This design was run with a modified .lib file in place of the original IHP SG13G2 PDK's. Gate delays, capacitances and power were changed (see the excerpt below), so these are not the results of the original IHP SG13G2. The PDK's .lef, .gds and wire RC files are unchanged.

<file path="src/rtl/elevator_pkg.sv">
`default_nettype none
// ============================================================================
//  Module      : elevator_pkg
//  Description : Shared floor width, floor limits, direction codes and the
//                dispatcher state encoding, common to dispatcher and core.
//  Revision    : 1.0 - initial release
// ============================================================================
package elevator_pkg;

    localparam int FLOOR_W    = 4;
    localparam int MAX_FLOORS = 16;

    localparam logic DIR_UP   = 1'b1;
    localparam logic DIR_DOWN = 1'b0;

    typedef enum logic [1:0] {
        ST_IDLE   = 2'd0,
        ST_SELECT = 2'd1,
        ST_TRAVEL = 2'd2,
        ST_DWELL  = 2'd3
    } state_t;

endpackage : elevator_pkg
`default_nettype wire

</file>
<file path="src/rtl/scan_select.sv">
`default_nettype none
// ============================================================================
//  Module      : scan_select
//  Description : Combinational SCAN target picker. A call at the current
//                floor wins; otherwise the nearest call strictly ahead in the
//                sweep direction; otherwise the sweep flips and the nearest
//                call in the new direction is taken.
//  Revision    : 1.0 - initial release
// ============================================================================
module scan_select
    import elevator_pkg::*;
#(
    parameter int NUM_FLOORS = 10
)(
    input  logic [NUM_FLOORS-1:0] i_pending,
    input  logic [FLOOR_W-1:0]    i_current_floor,
    input  logic                  i_sweep_up,
    output logic                  o_found,
    output logic [FLOOR_W-1:0]    o_target,
    output logic                  o_new_sweep_up
);

    logic               w_here;
    logic               w_up_found;
    logic               w_dn_found;
    logic [FLOOR_W-1:0] w_up_floor;
    logic [FLOOR_W-1:0] w_dn_floor;

    // Pending call at the floor the car is already standing on
    always_comb begin
        w_here = 1'b0;
        for (int f = 0; f < NUM_FLOORS; f++) begin
            if (i_pending[f] && (FLOOR_W'(f) == i_current_floor)) begin
                w_here = 1'b1;
            end
        end
    end

    // Nearest call strictly above: scan top-down so the lowest match wins
    always_comb begin
        w_up_found = 1'b0;
        w_up_floor = '0;
        for (int f = NUM_FLOORS - 1; f >= 0; f--) begin
            if (i_pending[f] && (FLOOR_W'(f) > i_current_floor)) begin
                w_up_found = 1'b1;
                w_up_floor = FLOOR_W'(f);
            end
        end
    end

    // Nearest call strictly below: scan bottom-up so the highest match wins
    always_comb begin
        w_dn_found = 1'b0;
        w_dn_floor = '0;
        for (int f = 0; f < NUM_FLOORS; f++) begin
            if (i_pending[f] && (FLOOR_W'(f) < i_current_floor)) begin
                w_dn_found = 1'b1;
                w_dn_floor = FLOOR_W'(f);
            end
        end
    end

    // Arbitrate: current floor, then sweep direction, then reversed sweep
    always_comb begin
        o_found        = 1'b1;
        o_target       = i_current_floor;
        o_new_sweep_up = i_sweep_up;
        if (w_here) begin
            o_target = i_current_floor;
        end else if (i_sweep_up == DIR_UP) begin
            if (w_up_found) begin
                o_target = w_up_floor;
            end else if (w_dn_found) begin
                o_target       = w_dn_floor;
                o_new_sweep_up = DIR_DOWN;
            end else begin
                o_found = 1'b0;
            end
        end else begin
            if (w_dn_found) begin
                o_target = w_dn_floor;
            end else if (w_up_found) begin
                o_target       = w_up_floor;
                o_new_sweep_up = DIR_UP;
            end else begin
                o_found = 1'b0;
            end
        end
    end

endmodule : scan_select
`default_nettype wire

</file>
<file path="src/rtl/elevator_call_dispatcher.sv">
`default_nettype none
// ============================================================================
//  Module      : elevator_call_dispatcher
//  Description : Latches call buttons into a pending bitmap, dispatches one
//                target floor at a time to the elevator core using SCAN,
//                detects arrival and holds a door dwell before the next call.
//  Revision    : 1.0 - initial release
// ============================================================================
module elevator_call_dispatcher
    import elevator_pkg::*;
#(
    parameter int NUM_FLOORS   = 10,
    parameter int DWELL_CYCLES = 8
)(
    input  logic                  clk,
    input  logic                  rst_n,
    input  logic [NUM_FLOORS-1:0] i_call_btn,
    input  logic [FLOOR_W-1:0]    i_current_floor,
    input  logic                  i_moving,
    input  logic                  i_direction,
    output logic [FLOOR_W-1:0]    o_request_floor,
    output logic [NUM_FLOORS-1:0] o_pending,
    output logic                  o_door_open,
    output logic                  o_served,
    output logic                  o_sweep_up
);

    localparam int               CNT_W        = (DWELL_CYCLES > 1) ? $clog2(DWELL_CYCLES) : 1;
    localparam logic [CNT_W-1:0] c_DWELL_LOAD = CNT_W'(DWELL_CYCLES - 1);

    state_t                  r_state;
    state_t                  w_state_next;
    logic [NUM_FLOORS-1:0]   r_pending;
    logic [NUM_FLOORS-1:0]   w_pending_next;
    logic [NUM_FLOORS-1:0]   w_clear_mask;
    logic [NUM_FLOORS-1:0]   w_cur_mask;
    logic [NUM_FLOORS-1:0]   w_req_mask;
    logic [FLOOR_W-1:0]      r_request_floor;
    logic [FLOOR_W-1:0]      w_req_next;
    logic                    r_sweep_up;
    logic                    w_sweep_next;
    logic                    r_door_open;
    logic                    w_door_next;
    logic                    r_served;
    logic                    w_served_next;
    logic [CNT_W-1:0]        r_dwell_cnt;
    logic [CNT_W-1:0]        w_cnt_next;
    logic                    w_arrival;
    logic                    w_call_here;
    logic                    w_found;
    logic [FLOOR_W-1:0]      w_target;
    logic                    w_new_sweep_up;
    logic                    w_unused_dir;

    // Direction from the core is informational only
    assign w_unused_dir = i_direction;

    scan_select #(
        .NUM_FLOORS     (NUM_FLOORS)
    ) u_scan_select (
        .i_pending      (r_pending),
        .i_current_floor(i_current_floor),
        .i_sweep_up     (r_sweep_up),
        .o_found        (w_found),
        .o_target       (w_target),
        .o_new_sweep_up (w_new_sweep_up)
    );

    // One-hot decode of current and requested floor; out-of-range floors decode to zero
    always_comb begin
        w_cur_mask = '0;
        w_req_mask = '0;
        for (int f = 0; f < NUM_FLOORS; f++) begin
            w_cur_mask[f] = (FLOOR_W'(f) == i_current_floor);
            w_req_mask[f] = (FLOOR_W'(f) == r_request_floor);
        end
    end

    assign w_arrival   = (i_current_floor == r_request_floor) && !i_moving;
    assign w_call_here = |(i_call_btn & w_cur_mask);

    // Calls cleared this cycle: the served floor on arrival, the door floor while dwelling
    always_comb begin
        w_clear_mask = '0;
        if ((r_state == ST_TRAVEL) && w_arrival) begin
            w_clear_mask = w_req_mask;
        end else if (r_state == ST_DWELL) begin
            w_clear_mask = w_cur_mask;
        end
    end

    assign w_pending_next = (r_pending | i_call_btn) & ~w_clear_mask;

    // Next-state and registered-output logic for the dispatch FSM
    always_comb begin
        w_state_next  = r_state;
        w_req_next    = r_request_floor;
        w_sweep_next  = r_sweep_up;
        w_door_next   = r_door_open;
        w_served_next = 1'b0;
        w_cnt_next    = r_dwell_cnt;
        case (r_state)
            ST_IDLE: begin
                w_req_next = i_current_floor;
                if (|w_pending_next) begin
                    w_state_next = ST_SELECT;
                end
            end
            ST_SELECT: begin
                if (w_found) begin
                    w_req_next   = w_target;
                    w_sweep_next = w_new_sweep_up;
                    w_state_next = ST_TRAVEL;
                end else begin
                    w_state_next = ST_IDLE;
                end
            end
            ST_TRAVEL: begin
                if (w_arrival) begin
                    w_served_next = 1'b1;
                    w_door_next   = 1'b1;
                    w_cnt_next    = c_DWELL_LOAD;
                    w_state_next  = ST_DWELL;
                end
            end
            ST_DWELL: begin
                if (w_call_here) begin
                    w_cnt_next = c_DWELL_LOAD;
                end else if (r_dwell_cnt == '0) begin
                    w_door_next  = 1'b0;
                    w_state_next = (|w_pending_next) ? ST_SELECT : ST_IDLE;
                end else begin
                    w_cnt_next = r_dwell_cnt - CNT_W'(1);
                end
            end
            default: begin
                w_state_next = ST_IDLE;
            end
        endcase
    end

    // FSM state register
    always_ff @(posedge clk or negedge rst_n) begin
        if (!rst_n) begin
            r_state <= ST_IDLE;
        end else begin
            r_state <= w_state_next;
        end
    end

    // Datapath registers: pending bitmap, target, sweep, door, served pulse, dwell count
    always_ff @(posedge clk or negedge rst_n) begin
        if (!rst_n) begin
            r_pending       <= '0;
            r_request_floor <= '0;
            r_sweep_up      <= DIR_UP;
            r_door_open     <= 1'b0;
            r_served        <= 1'b0;
            r_dwell_cnt     <= '0;
        end else begin
            r_pending       <= w_pending_next;
            r_request_floor <= w_req_next;
            r_sweep_up      <= w_sweep_next;
            r_door_open     <= w_door_next;
            r_served        <= w_served_next;
            r_dwell_cnt     <= w_cnt_next;
        end
    end

    assign o_request_floor = r_request_floor;
    assign o_pending       = r_pending;
    assign o_door_open     = r_door_open;
    assign o_served        = r_served;
    assign o_sweep_up      = r_sweep_up;

endmodule : elevator_call_dispatcher
`default_nettype wire

</file>
<file path="config.mk">
export PLATFORM = ihp-sg13g2
export DESIGN_NAME = elevator_call_dispatcher
export DESIGN_NICKNAME = d
export VERILOG_FILES = /design/src/rtl/elevator_pkg.sv /design/src/rtl/scan_select.sv /design/src/rtl/elevator_call_dispatcher.sv
export SDC_FILE = /design/constraint.sdc
export NUM_CORES = 1
export LEC_CHECK = 0
export BUFFER_PORTS_ARGS = -buffer_cell sg13g2_buf_4
export CAP_MARGIN = 20
export CORE_MARGIN = 17
export CORE_UTILIZATION = 53
export DETAILED_ROUTE_END_ITERATION = 8
export GPL_TIMING_DRIVEN = 0
export LIB_FILES = /design/modified/sg13g2_stdcell_typ_1p20V_25C.lib
export PLACE_DENSITY_LB_ADDON = 0.1
export RECOVER_POWER = 25
export SYNTH_ARGS = -nofsm -noshare
export SYNTH_HDL_FRONTEND = slang
export SYNTH_SLANG_ARGS = --single-unit
</file>
<file path="constraint.sdc">
create_clock -name clk -period 0.9 [get_ports clk]
set_input_delay 0.09 -clock clk [delete_from_list [all_inputs] [get_ports clk]]
set_output_delay 0.09 -clock clk [all_outputs]
set_load 0.01 [all_outputs]
</file>
<file path="ihp-sg13g2_excerpts/config.mk">
# Excerpt of ihp-sg13g2/config.mk
# A value set with ?= is a default, which the design's own settings replace.
export DONT_USE_CELLS += \
sg13g2_lgcp_1 \
sg13g2_sighold \
sg13g2_slgcp_1 \
sg13g2_dfrbp_2
export IO_PLACER_V ?= Metal2
export IO_PLACER_H ?= Metal3
export CORE_MARGIN ?= 17.5
export PLACE_DENSITY ?= 0.65
export MIN_ROUTING_LAYER    ?= Metal2
export MAX_ROUTING_LAYER    ?= Metal5
</file>
<file path="ihp-sg13g2_excerpts/tech.lef">
# Excerpt of ihp-sg13g2/lef/sg13g2_tech.lef
LAYER Metal1
  TYPE ROUTING ;
  DIRECTION HORIZONTAL ;
  PITCH 0.42 ;
  WIDTH 0.16 ;
END Metal1
LAYER Metal2
  TYPE ROUTING ;
  DIRECTION VERTICAL ;
  PITCH 0.48 ;
  WIDTH 0.20 ;
END Metal2
LAYER Metal3
  TYPE ROUTING ;
  DIRECTION HORIZONTAL ;
  PITCH 0.42 ;
  WIDTH 0.20 ;
END Metal3
LAYER Metal4
  TYPE ROUTING ;
  DIRECTION VERTICAL ;
  PITCH 0.48 ;
  WIDTH 0.20 ;
END Metal4
LAYER Metal5
  TYPE ROUTING ;
  DIRECTION HORIZONTAL ;
  PITCH 0.42 ;
  WIDTH 0.20 ;
END Metal5
# Excerpt of ihp-sg13g2/lef/sg13g2_stdcell.lef
SITE CoreSite
  CLASS CORE ;
  SIZE 0.48 BY 3.78 ;
END CoreSite
</file>
<file path="ihp-sg13g2_excerpts/setRC.tcl">
# Excerpt of ihp-sg13g2/setRC.tcl
# Resistance in kohm and capacitance in pF, per um of wire. Final timing uses extracted values instead.
set_layer_rc -layer Metal2 -resistance 2.53519E-03 -capacitance 1.69121E-04
set_layer_rc -layer Metal3 -resistance 1.54329E-03 -capacitance 1.82832E-04
set_layer_rc -layer Metal4 -resistance 6.31424E-04 -capacitance 1.66454E-04
set_layer_rc -layer Metal5 -resistance 6.84051E-04 -capacitance 8.57431E-05
set_wire_rc -signal -resistance 2.07259E-03 -capacitance 1.73072E-04
set_wire_rc -clock -resistance 2.48603E-03 -capacitance 1.44812E-04
</file>
<file path="ihp-sg13g2_excerpts/modified/cells.lib">
/* Modified .lib (not the original IHP SG13G2 values) */
/* Excerpt of the modified library that the flow read. Cells: for some kinds of gate, the type with
   the most total area after synthesis (run 1). Some cells of the worst setup path after layout (run
   1) are included. Some of that path's arcs have their delay table, with only the index points near
   the path's slews and loads. Of an arc's conditions, only those that set its delay on the path are
   kept. Further tables are examples, with their first few index points only. Everything else is
   left out. */
/* /design/modified/sg13g2_stdcell_typ_1p20V_25C.lib (modified) */
library (sg13g2_stdcell_typ_1p20V_25C) {
  delay_model : table_lookup;
  capacitive_load_unit (1,pf);
  leakage_power_unit : "1pW";
  time_unit : "1ns";
  voltage_unit : "1V";
  input_threshold_pct_fall : 50;
  input_threshold_pct_rise : 50;
  nom_voltage : 1.2;
  output_threshold_pct_fall : 50;
  output_threshold_pct_rise : 50;
  slew_lower_threshold_pct_fall : 20;
  slew_lower_threshold_pct_rise : 20;
  slew_upper_threshold_pct_fall : 80;
  slew_upper_threshold_pct_rise : 80;
  power_lut_template (POWER_7x7ds1) {
    variable_1 : input_transition_time;
    variable_2 : total_output_net_capacitance;
  }
  lu_table_template (TIMING_DELAY_7x7ds1) {
    variable_1 : input_net_transition;
    variable_2 : total_output_net_capacitance;
  }
  power_lut_template (passive_POWER_7x1ds1) {
    variable_1 : input_transition_time;
  }
  cell (sg13g2_a221oi_1) {
    area : 14.5152;
    cell_leakage_power : 116.813;
    pin (Y) {
      direction : "output";
      function : "!((A1*A2)+(B1*B2)+C1)";
      max_capacitance : 0.3;
      timing () {
        related_pin : "A1";
        timing_sense : negative_unate;
        timing_type : combinational;
        when : "(A2 * !B1 * !B2 * !C1)";
        cell_fall (TIMING_DELAY_7x7ds1) {
          index_1 ("0.0186, 0.0966");
          index_2 ("0.001, 0.0234");
          values ( \
            "0.0354047, 0.104467", \
            "0.0603272, 0.133531" \
          );
        }
      }
      internal_power () {
        related_pin : "C1";
        rise_power (POWER_7x7ds1) {
          index_1 ("0.0186, 0.0966, 0.174");
          index_2 ("0.001, 0.0234, 0.039");
          values ( \
            "0.00257997, 0.00279628, 0.002797", \
            "0.00248078, 0.00263084, 0.00265478", \
            "0.00257396, 0.00263427, 0.00261359" \
          );
        }
      }
    }
    pin (A1) {
      direction : "input";
      capacitance : 0.00326321;
    }
    pin (A2) {
      direction : "input";
      capacitance : 0.00330272;
    }
    pin (B1) {
      direction : "input";
      capacitance : 0.00321698;
    }
    pin (B2) {
      direction : "input";
      capacitance : 0.00332265;
    }
    pin (C1) {
      direction : "input";
      capacitance : 0.00314149;
    }
  }
  cell (sg13g2_and4_1) {
    area : 14.5152;
    cell_leakage_power : 171.657;
    pin (X) {
      direction : "output";
      function : "(A*B*C*D)";
      max_capacitance : 0.3;
      timing () {
        related_pin : "A";
        timing_sense : positive_unate;
        timing_type : combinational;
        cell_rise (TIMING_DELAY_7x7ds1) {
          index_1 ("0.0186, 0.0966");
          index_2 ("0.001, 0.0234, 0.039");
          values ( \
            "0.0921642, 0.159286, 0.196197", \
            "0.116527, 0.184205, 0.221049" \
          );
        }
      }
    }
    pin (A) {
      direction : "input";
      capacitance : 0.00324658;
    }
    pin (B) {
      direction : "input";
      capacitance : 0.00341923;
    }
    pin (C) {
      direction : "input";
      capacitance : 0.00341293;
    }
    pin (D) {
      direction : "input";
      capacitance : 0.00342384;
    }
  }
  cell (sg13g2_buf_1) {
    area : 7.2576;
    pin (X) {
      direction : "output";
      function : "A";
      max_capacitance : 0.3;
      timing () {
        related_pin : "A";
        timing_sense : positive_unate;
        timing_type : combinational;
        cell_fall (TIMING_DELAY_7x7ds1) {
          index_1 ("0.0186, 0.0966");
          index_2 ("0.001, 0.0234");
          values ( \
            "0.0505904, 0.103575", \
            "0.082062, 0.136451" \
          );
        }
      }
    }
    pin (A) {
      direction : "input";
      capacitance : 0.00224076;
    }
  }
  cell (sg13g2_buf_8) {
    area : 23.5872;
    cell_leakage_power : 803.52;
    pin (X) {
      direction : "output";
      function : "A";
      max_capacitance : 2.4;
    }
    pin (A) {
      direction : "input";
      capacitance : 0.00848012;
    }
  }
  cell (sg13g2_dfrbpq_1) {
    area : 48.9888;
    cell_leakage_power : 592.199;
    pin (Q) {
      direction : "output";
      function : "IQ";
      max_capacitance : 0.3;
    }
    pin (CLK) {
      direction : "input";
      capacitance : 0.00321283;
      internal_power () {
        rise_power (passive_POWER_7x1ds1) {
          index_1 ("0.0186, 0.0966, 0.174");
          values ( \
            "0.0101631, 0.00980766, 0.00983195" \
          );
        }
      }
    }
    pin (D) {
      direction : "input";
      capacitance : 0.00164676;
    }
    pin (RESET_B) {
      direction : "input";
      capacitance : 0.00590053;
    }
    ff (IQ,IQN) {
      clear : "RESET_B'";
      clocked_on : "CLK";
      next_state : "D";
    }
  }
  cell (sg13g2_dfrbpq_2) {
    area : 50.8032;
    pin (Q) {
      direction : "output";
      function : "IQ";
      max_capacitance : 0.6;
      timing () {
        related_pin : "CLK";
        timing_sense : non_unate;
        timing_type : rising_edge;
        cell_fall (TIMING_DELAY_7x7ds1) {
          index_1 ("0.0186, 0.0966");
          index_2 ("0.001, 0.0468, 0.078");
          values ( \
            "0.0934058, 0.128335, 0.147968", \
            "0.114449, 0.149337, 0.168992" \
          );
        }
      }
    }
    pin (CLK) {
      direction : "input";
      capacitance : 0.00322371;
    }
    pin (D) {
      direction : "input";
      capacitance : 0.001651;
    }
    pin (RESET_B) {
      direction : "input";
      capacitance : 0.00595164;
    }
    ff (IQ,IQN) {
      clear : "RESET_B'";
      clocked_on : "CLK";
      next_state : "D";
    }
  }
  cell (sg13g2_inv_1) {
    area : 5.4432;
    cell_leakage_power : 79.384;
    pin (Y) {
      direction : "output";
      function : "!(A)";
      max_capacitance : 0.3;
      timing () {
        related_pin : "A";
        timing_sense : negative_unate;
        timing_type : combinational;
        cell_rise (TIMING_DELAY_7x7ds1) {
          index_1 ("0.0186, 0.0966");
          index_2 ("0.001, 0.0234, 0.039");
          values ( \
            "0.0135727, 0.056032, 0.0845704", \
            "0.02629, 0.0840701, 0.113746" \
          );
        }
      }
    }
    pin (A) {
      direction : "input";
      capacitance : 0.00335492;
    }
  }
  cell (sg13g2_mux2_1) {
    area : 18.144;
    cell_leakage_power : 224.168;
    pin (X) {
      direction : "output";
      function : "(!S*A0)+(S*A1)";
      max_capacitance : 0.3;
      timing () {
        related_pin : "A0";
        timing_sense : positive_unate;
        timing_type : combinational;
        cell_rise (TIMING_DELAY_7x7ds1) {
          index_1 ("0.0186, 0.0966");
          index_2 ("0.001, 0.0234, 0.039");
          values ( \
            "0.0785401, 0.148746, 0.192875", \
            "0.113845, 0.184382, 0.228606" \
          );
        }
      }
    }
    pin (A0) {
      direction : "input";
      capacitance : 0.00294738;
    }
    pin (A1) {
      direction : "input";
      capacitance : 0.00305769;
    }
    pin (S) {
      direction : "input";
      capacitance : 0.00535333;
    }
  }
  cell (sg13g2_nand2_1) {
    area : 7.2576;
    cell_leakage_power : 63.3716;
    pin (Y) {
      direction : "output";
      function : "!(A*B)";
      max_capacitance : 0.3;
    }
    pin (A) {
      direction : "input";
      capacitance : 0.00303023;
    }
    pin (B) {
      direction : "input";
      capacitance : 0.00312703;
    }
  }
  cell (sg13g2_nand3b_1) {
    area : 12.7008;
    pin (Y) {
      direction : "output";
      function : "!(!A_N*B*C)";
      max_capacitance : 0.3;
      timing () {
        related_pin : "A_N";
        timing_sense : positive_unate;
        timing_type : combinational;
        cell_fall (TIMING_DELAY_7x7ds1) {
          index_1 ("0.0186, 0.0966");
          index_2 ("0.001, 0.0234");
          values ( \
            "0.080717, 0.2269", \
            "0.114172, 0.260375" \
          );
        }
      }
    }
    pin (A_N) {
      direction : "input";
      capacitance : 0.00233369;
    }
    pin (B) {
      direction : "input";
      capacitance : 0.00312174;
    }
    pin (C) {
      direction : "input";
      capacitance : 0.00313933;
    }
  }
  cell (sg13g2_nor2_1) {
    area : 7.2576;
    cell_leakage_power : 87.8989;
    pin (Y) {
      direction : "output";
      function : "!(A+B)";
      max_capacitance : 0.3;
      timing () {
        related_pin : "A";
        timing_sense : negative_unate;
        timing_type : combinational;
        cell_rise (TIMING_DELAY_7x7ds1) {
          index_1 ("0.0186, 0.0966");
          index_2 ("0.001, 0.0234, 0.039");
          values ( \
            "0.0310414, 0.127959, 0.194395", \
            "0.0485518, 0.15099, 0.21765" \
          );
        }
      }
      internal_power () {
        related_pin : "B";
        rise_power (POWER_7x7ds1) {
          index_1 ("0.0186, 0.0966, 0.174");
          index_2 ("0.001, 0.0234, 0.039");
          values ( \
            "0.00150292, 0.00178403, 0.00178571", \
            "0.00144679, 0.0016136, 0.0016375", \
            "0.00155047, 0.00159872, 0.00161153" \
          );
        }
      }
    }
    pin (A) {
      direction : "input";
      capacitance : 0.00407451;
    }
    pin (B) {
      direction : "input";
      capacitance : 0.00391154;
    }
  }
  cell (sg13g2_o21ai_1) {
    area : 9.072;
    cell_leakage_power : 83.5824;
    pin (Y) {
      direction : "output";
      function : "!((A1+A2)*B1)";
      max_capacitance : 0.3;
      timing () {
        related_pin : "A1";
        timing_sense : negative_unate;
        timing_type : combinational;
        cell_rise (TIMING_DELAY_7x7ds1) {
          index_1 ("0.0186, 0.0966");
          index_2 ("0.001, 0.0234, 0.039");
          values ( \
            "0.0621626, 0.207973, 0.307815", \
            "0.0886739, 0.23811, 0.338215" \
          );
        }
      }
    }
    pin (A1) {
      direction : "input";
      capacitance : 0.00414701;
    }
    pin (A2) {
      direction : "input";
      capacitance : 0.00410894;
    }
    pin (B1) {
      direction : "input";
      capacitance : 0.00394784;
    }
  }
  cell (sg13g2_or2_1) {
    area : 9.072;
    pin (X) {
      direction : "output";
      function : "(A+B)";
      max_capacitance : 0.3;
      timing () {
        related_pin : "A";
        timing_sense : positive_unate;
        timing_type : combinational;
        cell_fall (TIMING_DELAY_7x7ds1) {
          index_1 ("0.0186, 0.0966, 0.174");
          index_2 ("0.001, 0.0234, 0.039");
          values ( \
            "0.0574915, 0.0975731, 0.11991", \
            "0.0756946, 0.116286, 0.138643", \
            "0.0884089, 0.130044, 0.152573" \
          );
        }
      }
    }
    pin (A) {
      direction : "input";
      capacitance : 0.00281437;
    }
    pin (B) {
      direction : "input";
      capacitance : 0.00261872;
    }
  }
  cell (sg13g2_or4_1) {
    area : 14.5152;
    cell_leakage_power : 84.3941;
    pin (X) {
      direction : "output";
      function : "(A+B+C+D)";
      max_capacitance : 0.3;
    }
    pin (A) {
      direction : "input";
      capacitance : 0.00295015;
    }
    pin (B) {
      direction : "input";
      capacitance : 0.00284675;
    }
    pin (C) {
      direction : "input";
      capacitance : 0.0028094;
    }
    pin (D) {
      direction : "input";
      capacitance : 0.00271581;
    }
  }
  cell (sg13g2_xor2_1) {
    area : 14.5152;
    cell_leakage_power : 134.916;
    pin (X) {
      direction : "output";
      function : "(A^B)";
      max_capacitance : 0.3;
      timing () {
        related_pin : "A";
        timing_sense : non_unate;
        timing_type : combinational;
        cell_rise (TIMING_DELAY_7x7ds1) {
          index_1 ("0.0186, 0.0966, 0.174");
          index_2 ("0.001, 0.0234");
          values ( \
            "0.0510918, 0.16588", \
            "0.0759855, 0.194677", \
            "0.0912195, 0.218918" \
          );
        }
      }
    }
    pin (A) {
      direction : "input";
      capacitance : 0.00574527;
    }
    pin (B) {
      direction : "input";
      capacitance : 0.00513561;
    }
  }
}
</file>
Results with the modified .lib:
; Yosys cells after proc, flatten, opt, wreduce, memory -nomap -nowiden
; Cells that the tools add are included.
[totals]
latch_bits = 0
mem_bits_ro = 0
register_bits = 22
n_memories = 0
input_bits = 18
out_inout_bits = 17
ram_bits = 0
[op_classes]
n_div = 0
n_mul = 0
n_shift = 0
n_eq_ne = 28
n_addsub = 1
magnitude_cmp = 19
reduce_logical = 45
muxes = 84
n_bitwise = 5
[op_table]
columns = cell, n
row1 = $mux 4, 18
row2 = $mux 1, 46
row3 = $eq 3x4->1 const A, 8
row4 = $logic_and 1x1->1, 31
row5 = $mux 3, 7
row6 = $and 10x10->10, 2
row7 = $mux 10, 2
row8 = $reduce_or 10->1, 2
row9 = $eq 2x4->1 const A, 4
row10 = $eq 4x4->1 const A, 4
row11 = $gt 3x4->1 const A, 4
row12 = $lt 3x4->1 const A, 4
row13 = $mux 2, 7
row14 = $not 10->10, 1
row15 = $or 10x10->10, 1
row16 = $eq 1x4->1 const A, 2
row17 = $gt 2x4->1 const A, 2
row18 = $gt 4x4->1 const A, 2
row19 = $logic_not 4->1, 2
row20 = $lt 1x4->1 const A, 2
row21 = $lt 2x4->1 const A, 2
row22 = $lt 4x4->1 const A, 2
row23 = $pmux 2 s4, 1
row24 = $pmux 4 s2, 1
row25 = 18 further kinds, 25

; Longest topological paths before layout
; Gate-level depths: netlist (run 1).
[depth]
depth_word = 18
depth_mapped = 10

; By module
; A second synthesis (run 1) with hierarchy kept.
[unflattened]
hier_cells = 317
hier_area_um2 = 4159.6
[modules_own_cells]
columns = mod, seq_area_each_um2, cells_each, n_inst, area_each_um2
row1 = elevator_call_dispatcher, 1077.8, 183, 1, 2791.9
row2 = scan_select, 0.0, 134, 1, 1367.7

; Worst setup path after synthesis (run 1)
; No wires, ideal clock.
[synth_timing]
kind = register to register
startpoint = register r_pending[3], in the netlist o_pending[3]
endpoint = register r_request_floor[0], in the netlist o_request_floor[0]
t_required_ns = 0.831
path_buffers = 0
setup_slack_ns = -0.062
synth_period_minus_slack_ns = 0.962
path_stages_with_launch = 8
arrival_time_ns = 0.894
setup_ns = 0.069
path_cell_list = dfrbpq_1 > mux2_2 > mux4_1 > a221oi_1 > nand2_2 > a21o_1 > a221oi_1 > a22oi_1
[synth_between]
elab_chain_cells = 14
word_cells_on_any_way = 46
cone_classes = 1 x eq/ne / 41 x mux / 4 x reduce/logical
[synth_lines]
columns = item, line_no
row1 = from (decl), elevator_call_dispatcher.sv:33  ; logic [NUM_FLOORS-1:0] r_pending;
row2 = from (signal assigned), elevator_call_dispatcher.sv:161  ; r_pending <= w_pending_next;
row3 = $logic_and 1x1->1, scan_select.sv:56  ; if (i_pending[f] && (FLOOR_W'(f) < i_current_floor)) begin
row4 = $mux 2 / $mux 1 (equally long branches), scan_select.sv:56
row5 = $mux 3 / $mux 1 (equally long branches) (4 in a row), scan_select.sv:56
row6 = $mux 4 / $mux 1 (equally long branches) (2 in a row), scan_select.sv:56
row7 = $mux 4 / $mux 1 (equally long branches), scan_select.sv:73  ; end else if (w_dn_found) begin
row8 = $mux 4 / $mux 1 (equally long branches), scan_select.sv:71  ; if (w_up_found) begin
row9 = $mux 4 / $mux 1 (equally long branches), scan_select.sv:70  ; end else if (i_sweep_up == DIR_UP) begin
row10 = $mux 4 / $mux 1 (equally long branches), scan_select.sv:68  ; if (w_here) begin
row11 = $mux 4 / $ne 2x1->1 (equally long branches), --
row12 = $pmux 4 s2 / $reduce_and 2->1 (equally long branches), --
row13 = to (signal assigned), elevator_call_dispatcher.sv:162  ; r_request_floor <= w_req_next;
row14 = to (decl), elevator_call_dispatcher.sv:38  ; logic [FLOOR_W-1:0] r_request_floor;
; Several ways; a longest one is shown, not always the timed one. The select of a mux whose other input is x is not followed.
; A chain may end at the register's enable or synchronous reset.

; Worst setup path after layout (run 1)
[layout_timing]
startpoint = register r_pending[6], in the netlist o_pending[6]
endpoint = register r_request_floor[0], in the netlist o_request_floor[0]
[layout_between]
elab_chain_cells = 13
word_cells_on_any_way = 43
cone_classes = 1 x eq/ne / 38 x mux / 4 x reduce/logical
[layout_lines]
columns = item, line_no
row1 = $logic_and 1x1->1, scan_select.sv:44  ; if (i_pending[f] && (FLOOR_W'(f) > i_current_floor)) begin
row2 = $mux 4 / $mux 1 (equally long branches) (6 in a row), scan_select.sv:44
row3 = $mux 4 / $mux 1 (equally long branches), scan_select.sv:82  ; end else if (w_up_found) begin
row4 = $mux 4 / $mux 1 (equally long branches), scan_select.sv:80  ; if (w_dn_found) begin
row5 = $mux 4 / $mux 1 (equally long branches), scan_select.sv:70
row6 = $mux 4 / $mux 1 (equally long branches), scan_select.sv:68
row7 = $mux 4 / $ne 2x1->1 (equally long branches), --
row8 = $pmux 4 s2 / $reduce_and 2->1 (equally long branches), --
; Several ways; a longest one is shown, not always the timed one. The select of a mux whose other input is x is not followed.

; The excerpt's cells in the synthesized netlist (run 1)
[synth_cells_by_type]
columns = cell, n, area_um2
row1 = dfrbpq_1, 22, 1077.8
row2 = a221oi_1, 20, 290.3
row3 = nor2_1, 34, 246.8
row4 = buf_8, 9, 212.3
row5 = o21ai_1, 23, 208.7
row6 = inv_1, 22, 119.8
row7 = nand2_1, 13, 94.3
row8 = nand3b_1, 5, 63.5
row9 = or4_1, 4, 58.1
row10 = xor2_1, 4, 58.1
row11 = mux2_1, 3, 54.4
row12 = or2_1, 6, 54.4
row13 = and4_1, 2, 29.0
row14 = buf_1, 1, 7.3
row15 = other types (21), 103, 1197.1
row16 = total, 271, 3771.7

; Cell delays on the worst setup path of the routed design (run 1)
; Loads are pin plus wire capacitance. Wire resistance can move a delay away from a plain table lookup.
[layout_launch]
kind = register to register
launch_clock_arrival_ns = 0.1868
[layout_arcs]
columns = cell, arc, edges, input_wire_delay_ns, input_slew_ns, fanout, load_cap_pF, arc_delay_ns, t_out_ns
row1 = dfrbpq_2, CLK to Q, rise to fall, 0.0000, 0.0450, 4, 0.0215, 0.1159, 0.3027
row2 = buf_1, A to X, fall to fall, 0.0005, 0.0256, 2, 0.0110, 0.0770, 0.3801
row3 = buf_1, A to X, fall to fall, 0.0002, 0.0409, 3, 0.0170, 0.0975, 0.4777
row4 = or2_1, A to X, fall to fall, 0.0002, 0.0585, 1, 0.0039, 0.0721, 0.5500
row5 = a22oi_1, B1 to Y, fall to rise, 0.0000, 0.0188, 2, 0.0215, 0.1226, 0.6726
row6 = a21oi_2, A1 to Y, rise to fall, 0.0005, 0.1446, 6, 0.0258, 0.0976, 0.7706
row7 = o21ai_1, A1 to Y, fall to rise, 0.0002, 0.0746, 1, 0.0042, 0.1022, 0.8731
row8 = a221oi_1, A1 to Y, rise to fall, 0.0000, 0.0773, 1, 0.0067, 0.0726, 0.9456
row9 = nand3b_1, A_N to Y, fall to fall, 0.0001, 0.0632, 1, 0.0098, 0.1570, 1.1028
row10 = a22oi_1, B1 to Y, fall to rise, 0.0002, 0.1105, 1, 0.0044, 0.0779, 1.1809
[layout_capture]
arrival_time_ns = 1.1809
t_required_ns = 1.0167
setup_slack_ns = -0.1642

Results with the modified .lib:
==> results of run 1 <==
==> timing repair <==
item,in CTS,in global routing
gates cloned,0,0
setup buffers,40,13
gates resized for setup,43,11
pin swaps,39,16
endpoints found under the setup margin,14,11
==> flip-flops by register name, summed over array words and instances, names as in the netlist <==
name,count
o_door_open,1
o_pending,10
o_served,1
r_dwell_cnt,3
o_request_floor,4
o_sweep_up,1
r_state,2
==> worst max-delay path by stage <==
stage	start	end	slack, ns	depth (start not counted)
detailed placement	i_current_floor[1]	r_dwell_cnt[1]	-0.64	12
finish	o_pending[6]	o_request_floor[0]	-0.16	9
global route	o_pending[6]	o_request_floor[0]	-0.21	9
CTS	o_pending[7]	o_request_floor[1]	-0.1	9
global placement	i_current_floor[1]	o_request_floor[0]	-0.25	7
floorplan	i_current_floor[1]	o_request_floor[0]	-0.02	7
==> report_power, final <==
| group | total, mW | switching, mW | internal [mW] |
|---|---|---|---|
| logic | 1.54 | 0.935 | 0.603 |
| clock network | 0.417 | 0.240 | 0.176 |
| registers | 1.71 | 0.224 | 1.48 |
| total | 3.66 | 1.40 | 2.26 |
==> synth_stat cells (all sizes together) <==
cell	number
and2	4
or2	8
or3	3
dfrbpq	22
nor2b	10
xor2	4
inv	22
a221oi	20
nand3b	5
nor3	15
nand2b	5
mux2	4
o21ai	23
nand2	14
buf	16
a22oi	12
nor2	34
nand3	8
a21o	4
nor4	5
or4	4
a21oi	24
nand4	2
and4	2
mux4	1
==> layout make-up <==
class / instances / area [um2]
plain buffers: 14 / 374
clock buffers: 6 / 79.8
clock inverters: 2 / 10.9
fillers: 300 / 1520
inverters: 22 / 120
multi-input cells: 211 / 2280
flip-flops and latches: 22 / 1090
repair buffers: 99 / 1190
==> worst max-delay path, cell delays in order, from the launching register on <==
cell,delay [ns]
dfrbpq_2,0.12
buf_1,0.08
buf_1,0.10
or2_1,0.07
a22oi_1,0.12
a21oi_2,0.10
o21ai_1,0.10
a221oi_1,0.07
nand3b_1,0.16
a22oi_1,0.08
==> metal layers <==
metal / GRT usage, % / routed length, um / vias up
Metal5: 0 / 34 / -
Metal4: 0.911 / 1020 / 6
Metal3: 15.3 / 4210 / 189
Metal2: 26.2 / 4900 / 1162
Metal1: - / - / 1214
==> cell families (layout without fill, tap and decap cells) <==
| logic type | count (synthesis) | after routing | synth area share, % |
|---|---|---|---|
| AO/OA/AOI/OAI | 83 | 83 | 23.8 |
| buffers and inverters | 38 | 143 | 12.9 |
| AND/OR/NAND/NOR | 119 | 119 | 30.1 |
| XOR/XNOR | 4 | 4 | 1.54 |
| flip-flops | 22 | 22 | 28.6 |
| multiplexers | 5 | 5 | 2.98 |
==> metrics by stage <==
stage	cell area [um2]	instances	hold slack, ns
2_1_floorplan	3800	271	0.144
3_3_place_gp	4250	302	0.176
3_5_place_dp	4370	318	0.176
4_1_cts	5000	363	0.0495
5_1_grt	5150	376	0.0541
6_report	5150	376	0.0672
==> results.sh, run 1 <==
export IMPL_layout_area_overhead_vs_synth_pct=36.5
export IMPL_viasPerCell=6.84
export IMPL_synth_cells=271
export IMPL_synthTopCellsByArea="dfrbpq_1 29%, a221oi_1 7.7%, nor2_1 6.5%"
export IMPL_ctsHoldBuffers=0
export IMPL_hold_violations=0
export IMPL_rows=21
export IMPL_post_route_util_pct=77.2
export IMPL_antenna_cells=0
export IMPL_fin_crit_ns=1.06
export IMPL_cts_sinks=22
export IMPL_vias=2571
export IMPL_layout_common_cells="52 x buf_1, 37 x buf_4, 32 x nor2_1"
export IMPL_wl_um=10200
export IMPL_finalPower_mw=3.66
export IMPL_cts_root_buf="buf_4"
export IMPL_synth_area_leader_cell="dfrbpq_1"
export IMPL_failed_checks="setup timing"
export IMPL_hp_class="in2reg"
export IMPL_hold_end="o_pending[7]"
export IMPL_dpl_worst_slack_ns=-0.642
export IMPL_setup_violations=10
export IMPL_final_antenna_net_count=0
export IMPL_die_area_mm2=0.0140
export IMPL_power_density_mw_per_mm2=711
export IMPL_clk_latency_ns=0.19
export IMPL_drc=0
export IMPL_yosysWarnings=1
export IMPL_reg2regPathDepth=9
export IMPL_power_leakage_nw=122
export IMPL_required_ns=1.02
export IMPL_place_gp_congestion=0.487
export IMPL_clk_pin_slew_ns=0.04
export IMPL_critical_path_endpoint_type="register"
export IMPL_rsz0062_at_grt="true"
export IMPL_cap_violations=0
export IMPL_grt_pass1_wl_um=16100
export IMPL_ios=35
export IMPL_ir_drop_mv=9.17
export IMPL_r2r_setup_slack_ns=-0.16
export IMPL_drtIter0Drc=319
export IMPL_nWellTaps=0
export IMPL_yosys_area_top_type_share_pct=28.6
export IMPL_cts_tree="done"
export IMPL_cts_buffers=5
export IMPL_hold_path_startpoint="i_call_btn[7]"
export IMPL_clockBufferDepth=2
export IMPL_finalCritPeriodShare_pct=118
export IMPL_ys_seq_elements=22
export IMPL_cp_start_kind="register"
export IMPL_io_buffers=31
export IMPL_grt_max_degree=9
export IMPL_core_area_mm2=0.00667
export IMPL_nNetsFinal=393
export IMPL_grt_pass1_vias=2486
export IMPL_dpl_hpwl_um=7260
export IMPL_fin_ws_ns=-0.164
export IMPL_syn_num_nets=289
export IMPL_layout_cells_most_common="buf_1"
export IMPL_skew_ns=0.00340
export IMPL_slew_headroom_pct=90.5
export IMPL_drv_fanout=0
export IMPL_rr_startpoint="o_pending[6]"
export IMPL_slew_viol_final=0
export IMPL_arrival_ns=1.18
export IMPL_grt_antenna_before_repair=0
export IMPL_syn_area_per_cell_um2=13.9
export IMPL_die_y_um=118
export IMPL_worst_pin_slew_ns=0.239
export IMPL_setup_tns_final_ns=-0.951
export IMPL_die_width_um=118
export IMPL_crit_fanout=6
export IMPL_synth_cell_type_count=35
export IMPL_drtPass1Iterations=4
export IMPL_grt_total_usage_pct=10.3
export IMPL_fmax_ghz=0.940
export IMPL_timing_rr_end="o_request_floor[0]"
export IMPL_overflow=0
export IMPL_start_util_pct=56.6
export IMPL_layout_drive_gt1_share_pct=26.6
export IMPL_yosysSeqAreaShare_pct=28.6
export IMPL_synth_area_mm2=0.00377
export IMPL_outcome="finished with violations"
export IMPL_post_drt_wl_per_cell_um=27.0
export IMPL_htreeDepth=2
export IMPL_hold_path_depth=3
export IMPL_path_class="reg2reg"
No activity file was read; power rests on OpenSTA's default activity.
==> run 2, diff against run 1 <==
--- a/config.mk
+++ b/config.mk
@@ -13,7 +13,6 @@
 export GPL_TIMING_DRIVEN = 0
 export LIB_FILES = /design/modified/sg13g2_stdcell_typ_1p20V_25C.lib
 export PLACE_DENSITY_LB_ADDON = 0.1
-export RECOVER_POWER = 25
 export SYNTH_ARGS = -nofsm -noshare
 export SYNTH_HDL_FRONTEND = slang
 export SYNTH_SLANG_ARGS = --single-unit
Results with the modified .lib:
==> results.sh, run 2 (synthesis results as in run 1) <==
export IMPL_outcome="finished with violations"
export IMPL_failed_checks="setup timing"
export IMPL_r2r_setup_slack_ns=-0.17
export IMPL_path_delay_family="compound AO/OA/AOI/OAI gates"
export IMPL_io_buffers=31
export IMPL_grt_antenna_before_repair=0
export IMPL_drc=0
export IMPL_dpl_hpwl_um=7260
export IMPL_drtIter0Drc=295
export IMPL_required_ns=1.02
export IMPL_nNetsFinal=393
export IMPL_cap_violations=0
export IMPL_die_area_mm2=0.0140
export IMPL_place_gp_congestion=0.487
export IMPL_grt_max_degree=9
export IMPL_cts_buffers=5
export IMPL_arrival_ns=1.18
export IMPL_largest_reg_flops=10
export IMPL_worst_path_stages=9
export IMPL_cts_sinks=22
export IMPL_post_drt_wl_per_cell_um=27.1
export IMPL_finalCritPeriodShare_pct=119
export IMPL_grt_pass1_vias=2486
export IMPL_drtPass1Iterations=4
export IMPL_crit_chain="buf_1 -> buf_1 -> or2_1 -> a22oi_1 -> a21oi_2 -> o21ai_1 -> a221oi_1 -> nand3b_1 -> a22oi_1"
export IMPL_ir_drop_mv=9.17
export IMPL_layout_cells_most_common="buf_1"
export IMPL_cp_start_kind="register"
export IMPL_power_density_mw_per_mm2=712
export IMPL_critical_path_endpoint_type="register"
export IMPL_final_antenna_net_count=0
export IMPL_layout_drive_gt1_share_pct=27.1
export IMPL_clk_latency_ns=0.19
export IMPL_slew_viol_final=0
export IMPL_crit_fanout=6
export IMPL_timing_rr_end="o_request_floor[0]"
export IMPL_fill_cells=300
export IMPL_fin_area_mm2=0.00515
export IMPL_clockBufferDepth=2
export IMPL_ios=35
export IMPL_place_area_mm2=0.00437
export IMPL_cts_root_buf="buf_4"
export IMPL_skew_ns=0.00341
export IMPL_rows=21
export IMPL_die_width_um=118
export IMPL_wl_um=10200
export IMPL_drv_fanout=0
export IMPL_rsz0062_at_grt="true"
export IMPL_start_util_pct=56.6
export IMPL_grt_total_usage_pct=10.3
export IMPL_setup_violations=10
export IMPL_layout_common_cells="52 x buf_1, 39 x buf_4, 32 x nor2_1"
export IMPL_clk_pin_slew_ns=0.04
export IMPL_hold_path_depth=3
export IMPL_reg2regPathDepth=9
export IMPL_stdcell_count=376
export IMPL_cts_tree="done"
export IMPL_vias=2578
export IMPL_crit_buf_inv=2
export IMPL_htreeDepth=2
export IMPL_core_area_mm2=0.00667
export IMPL_hp_class="in2reg"
export IMPL_post_route_util_pct=77.2
export IMPL_nWellTaps=0
export IMPL_fin_crit_ns=1.07
export IMPL_fmax_ghz=0.936
export IMPL_path_class="reg2reg"
export IMPL_fin_ws_ns=-0.168
export IMPL_hold_violations=0
export IMPL_slowest_delay_ns=0.16
export IMPL_layout_area_overhead_vs_synth_pct=36.5
export IMPL_place_inst=318
export IMPL_hold_end="o_pending[7]"
export IMPL_die_y_um=118
export IMPL_worst_pin_slew_ns=0.239
export IMPL_dpl_worst_slack_ns=-0.642
export IMPL_viasPerCell=6.86
export IMPL_rr_startpoint="o_pending[6]"
export IMPL_antenna_cells=0
export IMPL_grt_pass1_wl_um=16100
export IMPL_cp_slowest_cell="nand3b_1"
export IMPL_power_leakage_nw=122
export IMPL_slew_headroom_pct=90.5
export IMPL_hold_path_startpoint="i_call_btn[7]"
export IMPL_overflow=0
run 2: changes by cell type in the layout (fill, tap and decap cells not counted), sizes merged:
cell	previous run	this run
buf	117	119
dlygate4sd2	2	0
run 2: cell type report:
type	instances	area (um2)	area share [%]
clock inverters	2	10.9	0.211
flip-flops and latches	22	1090	21.2
clock buffers	6	79.8	1.55
multi-input cells	211	2280	44.3
repair buffers	99	1190	23.2
plain buffers	14	374	7.26
inverters	22	120	2.33
run 2: report_power, final:
group	switching, mW	total (mW)	internal (mW)
Sequential	0.224	1.71	1.48
Clock	0.240	0.416	0.176
Combinational	0.935	1.54	0.603
run 2: tightest hold or removal path, stage by stage:
cell and delay (ns):
buf_4 0.06, nor2_1 0.05, a221oi_1 0.04
run 2: how the worst max path moves through the flow:
| stage | end | slack, ns | from |
|---|---|---|---|
| 2_1_floorplan | o_request_floor[0] | -0.02 | i_current_floor[1] |
| 3_3_place_gp | o_request_floor[0] | -0.25 | i_current_floor[1] |
| 3_5_place_dp | r_dwell_cnt[1] | -0.64 | i_current_floor[1] |
| 4_1_cts | o_request_floor[1] | -0.1 | o_pending[7] |
| 5_1_grt | o_request_floor[0] | -0.21 | o_pending[6] |
| 6_report | o_request_floor[0] | -0.17 | o_pending[6] |
run 2: per-stage QoR:
stage	TNS (ns)	power, mW	hold WS, ns
3_5_place_dp	-8.46	2.97	0.176
6_report	-0.970	3.66	0.0676
3_3_place_gp	-2.03	2.93	0.176
5_1_grt	-1.51	3.86	0.0541
2_1_floorplan	-0.0964	2.49	0.144
4_1_cts	-0.638	3.57	0.0495
run 2: layer usage:
| metal | vias to the layer above | wire length [um] | GRT usage [%] |
|---|---|---|---|
| Metal1 | 1214 | - | - |
| Metal2 | 1170 | 4950 | 26.2 |
| Metal3 | 187 | 4190 | 15.3 |
| Metal4 | 7 | 993 | 0.911 |
| Metal5 | - | 50 | 0 |
run 2: what timing repair did:
item	in CTS	in global routing
cloned	0	0
endpoints found under the setup margin	14	11
pin swaps	39	16
resized for setup	43	11
setup buffers	40	13
hold buffers	0	0
==> run 3, diff against run 2 <==
--- a/config.mk
+++ b/config.mk
@@ -5,7 +5,7 @@
 export SDC_FILE = /design/constraint.sdc
 export NUM_CORES = 1
 export LEC_CHECK = 0
-export BUFFER_PORTS_ARGS = -buffer_cell sg13g2_buf_4
+export BUFFER_PORTS_ARGS = -buffer_cell sg13g2_buf_2
 export CAP_MARGIN = 20
 export CORE_MARGIN = 17
 export CORE_UTILIZATION = 53
Results with the modified .lib:
==> results.sh, run 3 (synthesis results as in run 1) <==
export IMPL_outcome="finished with violations"
export IMPL_failed_checks="setup timing"
export IMPL_place_gp_congestion=0.487
export IMPL_highest_layer="Metal5"
export IMPL_antenna_cells=0
export IMPL_ir_drop_mv=9.34
export IMPL_grt_total_usage_pct=9.38
export IMPL_layout_drive_gt1_share_pct=26.2
export IMPL_io_buffers=31
export IMPL_die_y_um=118
export IMPL_critical_path_endpoint_type="register"
export IMPL_clk_latency_ns=0.18
export IMPL_hold_violations=0
export IMPL_slew_headroom_pct=90.7
export IMPL_hp_class="in2reg"
export IMPL_power_density_mw_per_mm2=707
export IMPL_arrival_ns=1.12
export IMPL_core_area_mm2=0.00667
export IMPL_grt_pass1_vias=2298
export IMPL_skew_ns=0.00309
export IMPL_setup_violations=11
export IMPL_fill_cells=302
export IMPL_cts_sinks=22
export IMPL_htreeDepth=2
export IMPL_hold_slack_ns=0.0672
export IMPL_die_area_mm2=0.0140
export IMPL_grt_antenna_before_repair=0
export IMPL_intPower_mw=2.21
export IMPL_comb_power_share_pct=41.2
export IMPL_worst_pin_slew_ns=0.233
export IMPL_path_class="reg2reg"
export IMPL_overflow=0
export IMPL_fin_ws_ns=-0.109
export IMPL_final_antenna_net_count=0
export IMPL_nWellTaps=0
export IMPL_rsz0062_at_grt="true"
export IMPL_drtPass1Iterations=5
export IMPL_layout_area_overhead_vs_synth_pct=33.1
export IMPL_drc=0
export IMPL_post_drt_wl_per_cell_um=26.7
export IMPL_clk_pin_slew_ns=0.05
export IMPL_cp_slowest_cell="and4_2"
export IMPL_finalCritPeriodShare_pct=112
export IMPL_cts_tree="done"
export IMPL_cts_root_buf="buf_4"
export IMPL_layout_common_cells="45 x buf_1, 39 x buf_2, 33 x nor2_1"
export IMPL_largest_reg_flops=10
export IMPL_wl_um=9890
export IMPL_slowest_delay_ns=0.17
export IMPL_cpMostUsedCell="a221oi_1"
export IMPL_cts_buffers=5
export IMPL_die_width_um=118
export IMPL_required_ns=1.01
export IMPL_clockBufferDepth=2
export IMPL_metal3WireLength_um=4240
export IMPL_p_clk_share_pct=11.3
export IMPL_crit_fanout=4
export IMPL_place_area_mm2=0.00420
export IMPL_wl_metal4_um=766
export IMPL_nNetsFinal=388
export IMPL_vias=2524
export IMPL_multi_input_area_mm2=0.00225
export IMPL_drv_fanout=0
export IMPL_layout_cells_most_common="buf_1"
export IMPL_power_leakage_nw=126
export IMPL_cp_start_kind="register"
export IMPL_fin_area_mm2=0.00502
export IMPL_register_area_mm2=0.00109
export IMPL_crit_chain="xor2_1 -> buf_1 -> nor3_2 -> and4_2 -> a221oi_1 -> or4_1 -> nor4_2 -> a221oi_1"
export IMPL_grt_max_degree=9
export IMPL_start_util_pct=56.6
export IMPL_wl_metal2_um=4870
export IMPL_drtIter0Drc=341
export IMPL_slew_viol_final=0
export IMPL_fin_crit_ns=1.01
export IMPL_viasPerCell=6.82
export IMPL_cap_violations=0
export IMPL_dpl_hpwl_um=7020
export IMPL_fmax_ghz=0.991
export IMPL_p_sw_mw=1.35
export IMPL_ctsHoldBuffers=0
export IMPL_rows=21
export IMPL_p_sw_share_pct=37.9
export IMPL_ios=35
export IMPL_power_frac_seq_pct=47.5
export IMPL_grt_pass1_wl_um=14800
[run 3: through the flow]
stage          setup TNS [ns]  power, mW  instances  setup WS (ns)  utilization (%)
2_1_floorplan         -0.0964       2.49        271        -0.0250                -
3_3_place_gp            -2.18       2.86        302         -0.265             61.2
3_5_place_dp            -8.69       2.90        318         -0.658             62.9
4_1_cts                -0.665       3.47        361         -0.102             72.1
5_1_grt                 -1.30       3.75        370         -0.176             75.3
6_report               -0.814       3.55        370         -0.109             75.3
[run 3: repair_timing]
action	CTS	global route
resized for setup	40	10
cloned	0	0
setup buffers	38	10
endpoints found under the setup margin	17	11
pin swaps	29	18
[run 3: layer usage]
metal	vias up	GRT usage (%)
Metal1	1209	-
Metal2	1144	24.3
Metal3	167	14.2
Metal4	4	0.270
Metal5	-	0
[run 3: worst max-delay path: cells and delay by family, from the launching register on]
| family | cells | cell delay, ns |
|---|---|---|
| AND/OR/NAND/NOR | 4 | 0.51 |
| AO/OA/AOI/OAI | 2 | 0.14 |
| buffers and inverters | 1 | 0.09 |
| flip-flops | 1 | 0.11 |
| XOR/XNOR | 1 | 0.09 |
[run 3: layout make-up]
class,count,share of cell area (%)
inverters,22,2.38
flip-flops and latches,22,21.7
clock inverters,2,0.217
repair buffers,94,21.1
multi-input cells,211,44.9
clock buffers,5,1.45
plain buffers,14,8.31
[run 3: path summary, 6_finish.rpt]
check	from	to	slack, ns	depth (start not counted)
min in group asynchronous	rst_n	o_pending[4]	0.14	2
worst min-delay path	i_call_btn[3]	o_pending[3]	0.07	3
worst max-delay path	o_request_floor[0]	r_state[0]	-0.11	8
max in group asynchronous	rst_n	o_pending[7]	0.49	3
worst max register to register	o_request_floor[0]	r_state[0]	-0.11	8
worst min register to register	o_door_open	o_door_open	0.19	2
[run 3: power by group through the flow]
| stage | clock network [mW] | logic [mW] | registers, mW |
|---|---|---|---|
| floorplan | 0 | 0.805 | 1.69 |
| finish | 0.402 | 1.46 | 1.69 |
| global route | 0.437 | 1.60 | 1.71 |
| detailed placement | 0 | 1.18 | 1.72 |
| CTS | 0.407 | 1.39 | 1.68 |
| global placement | 0 | 1.15 | 1.71 |
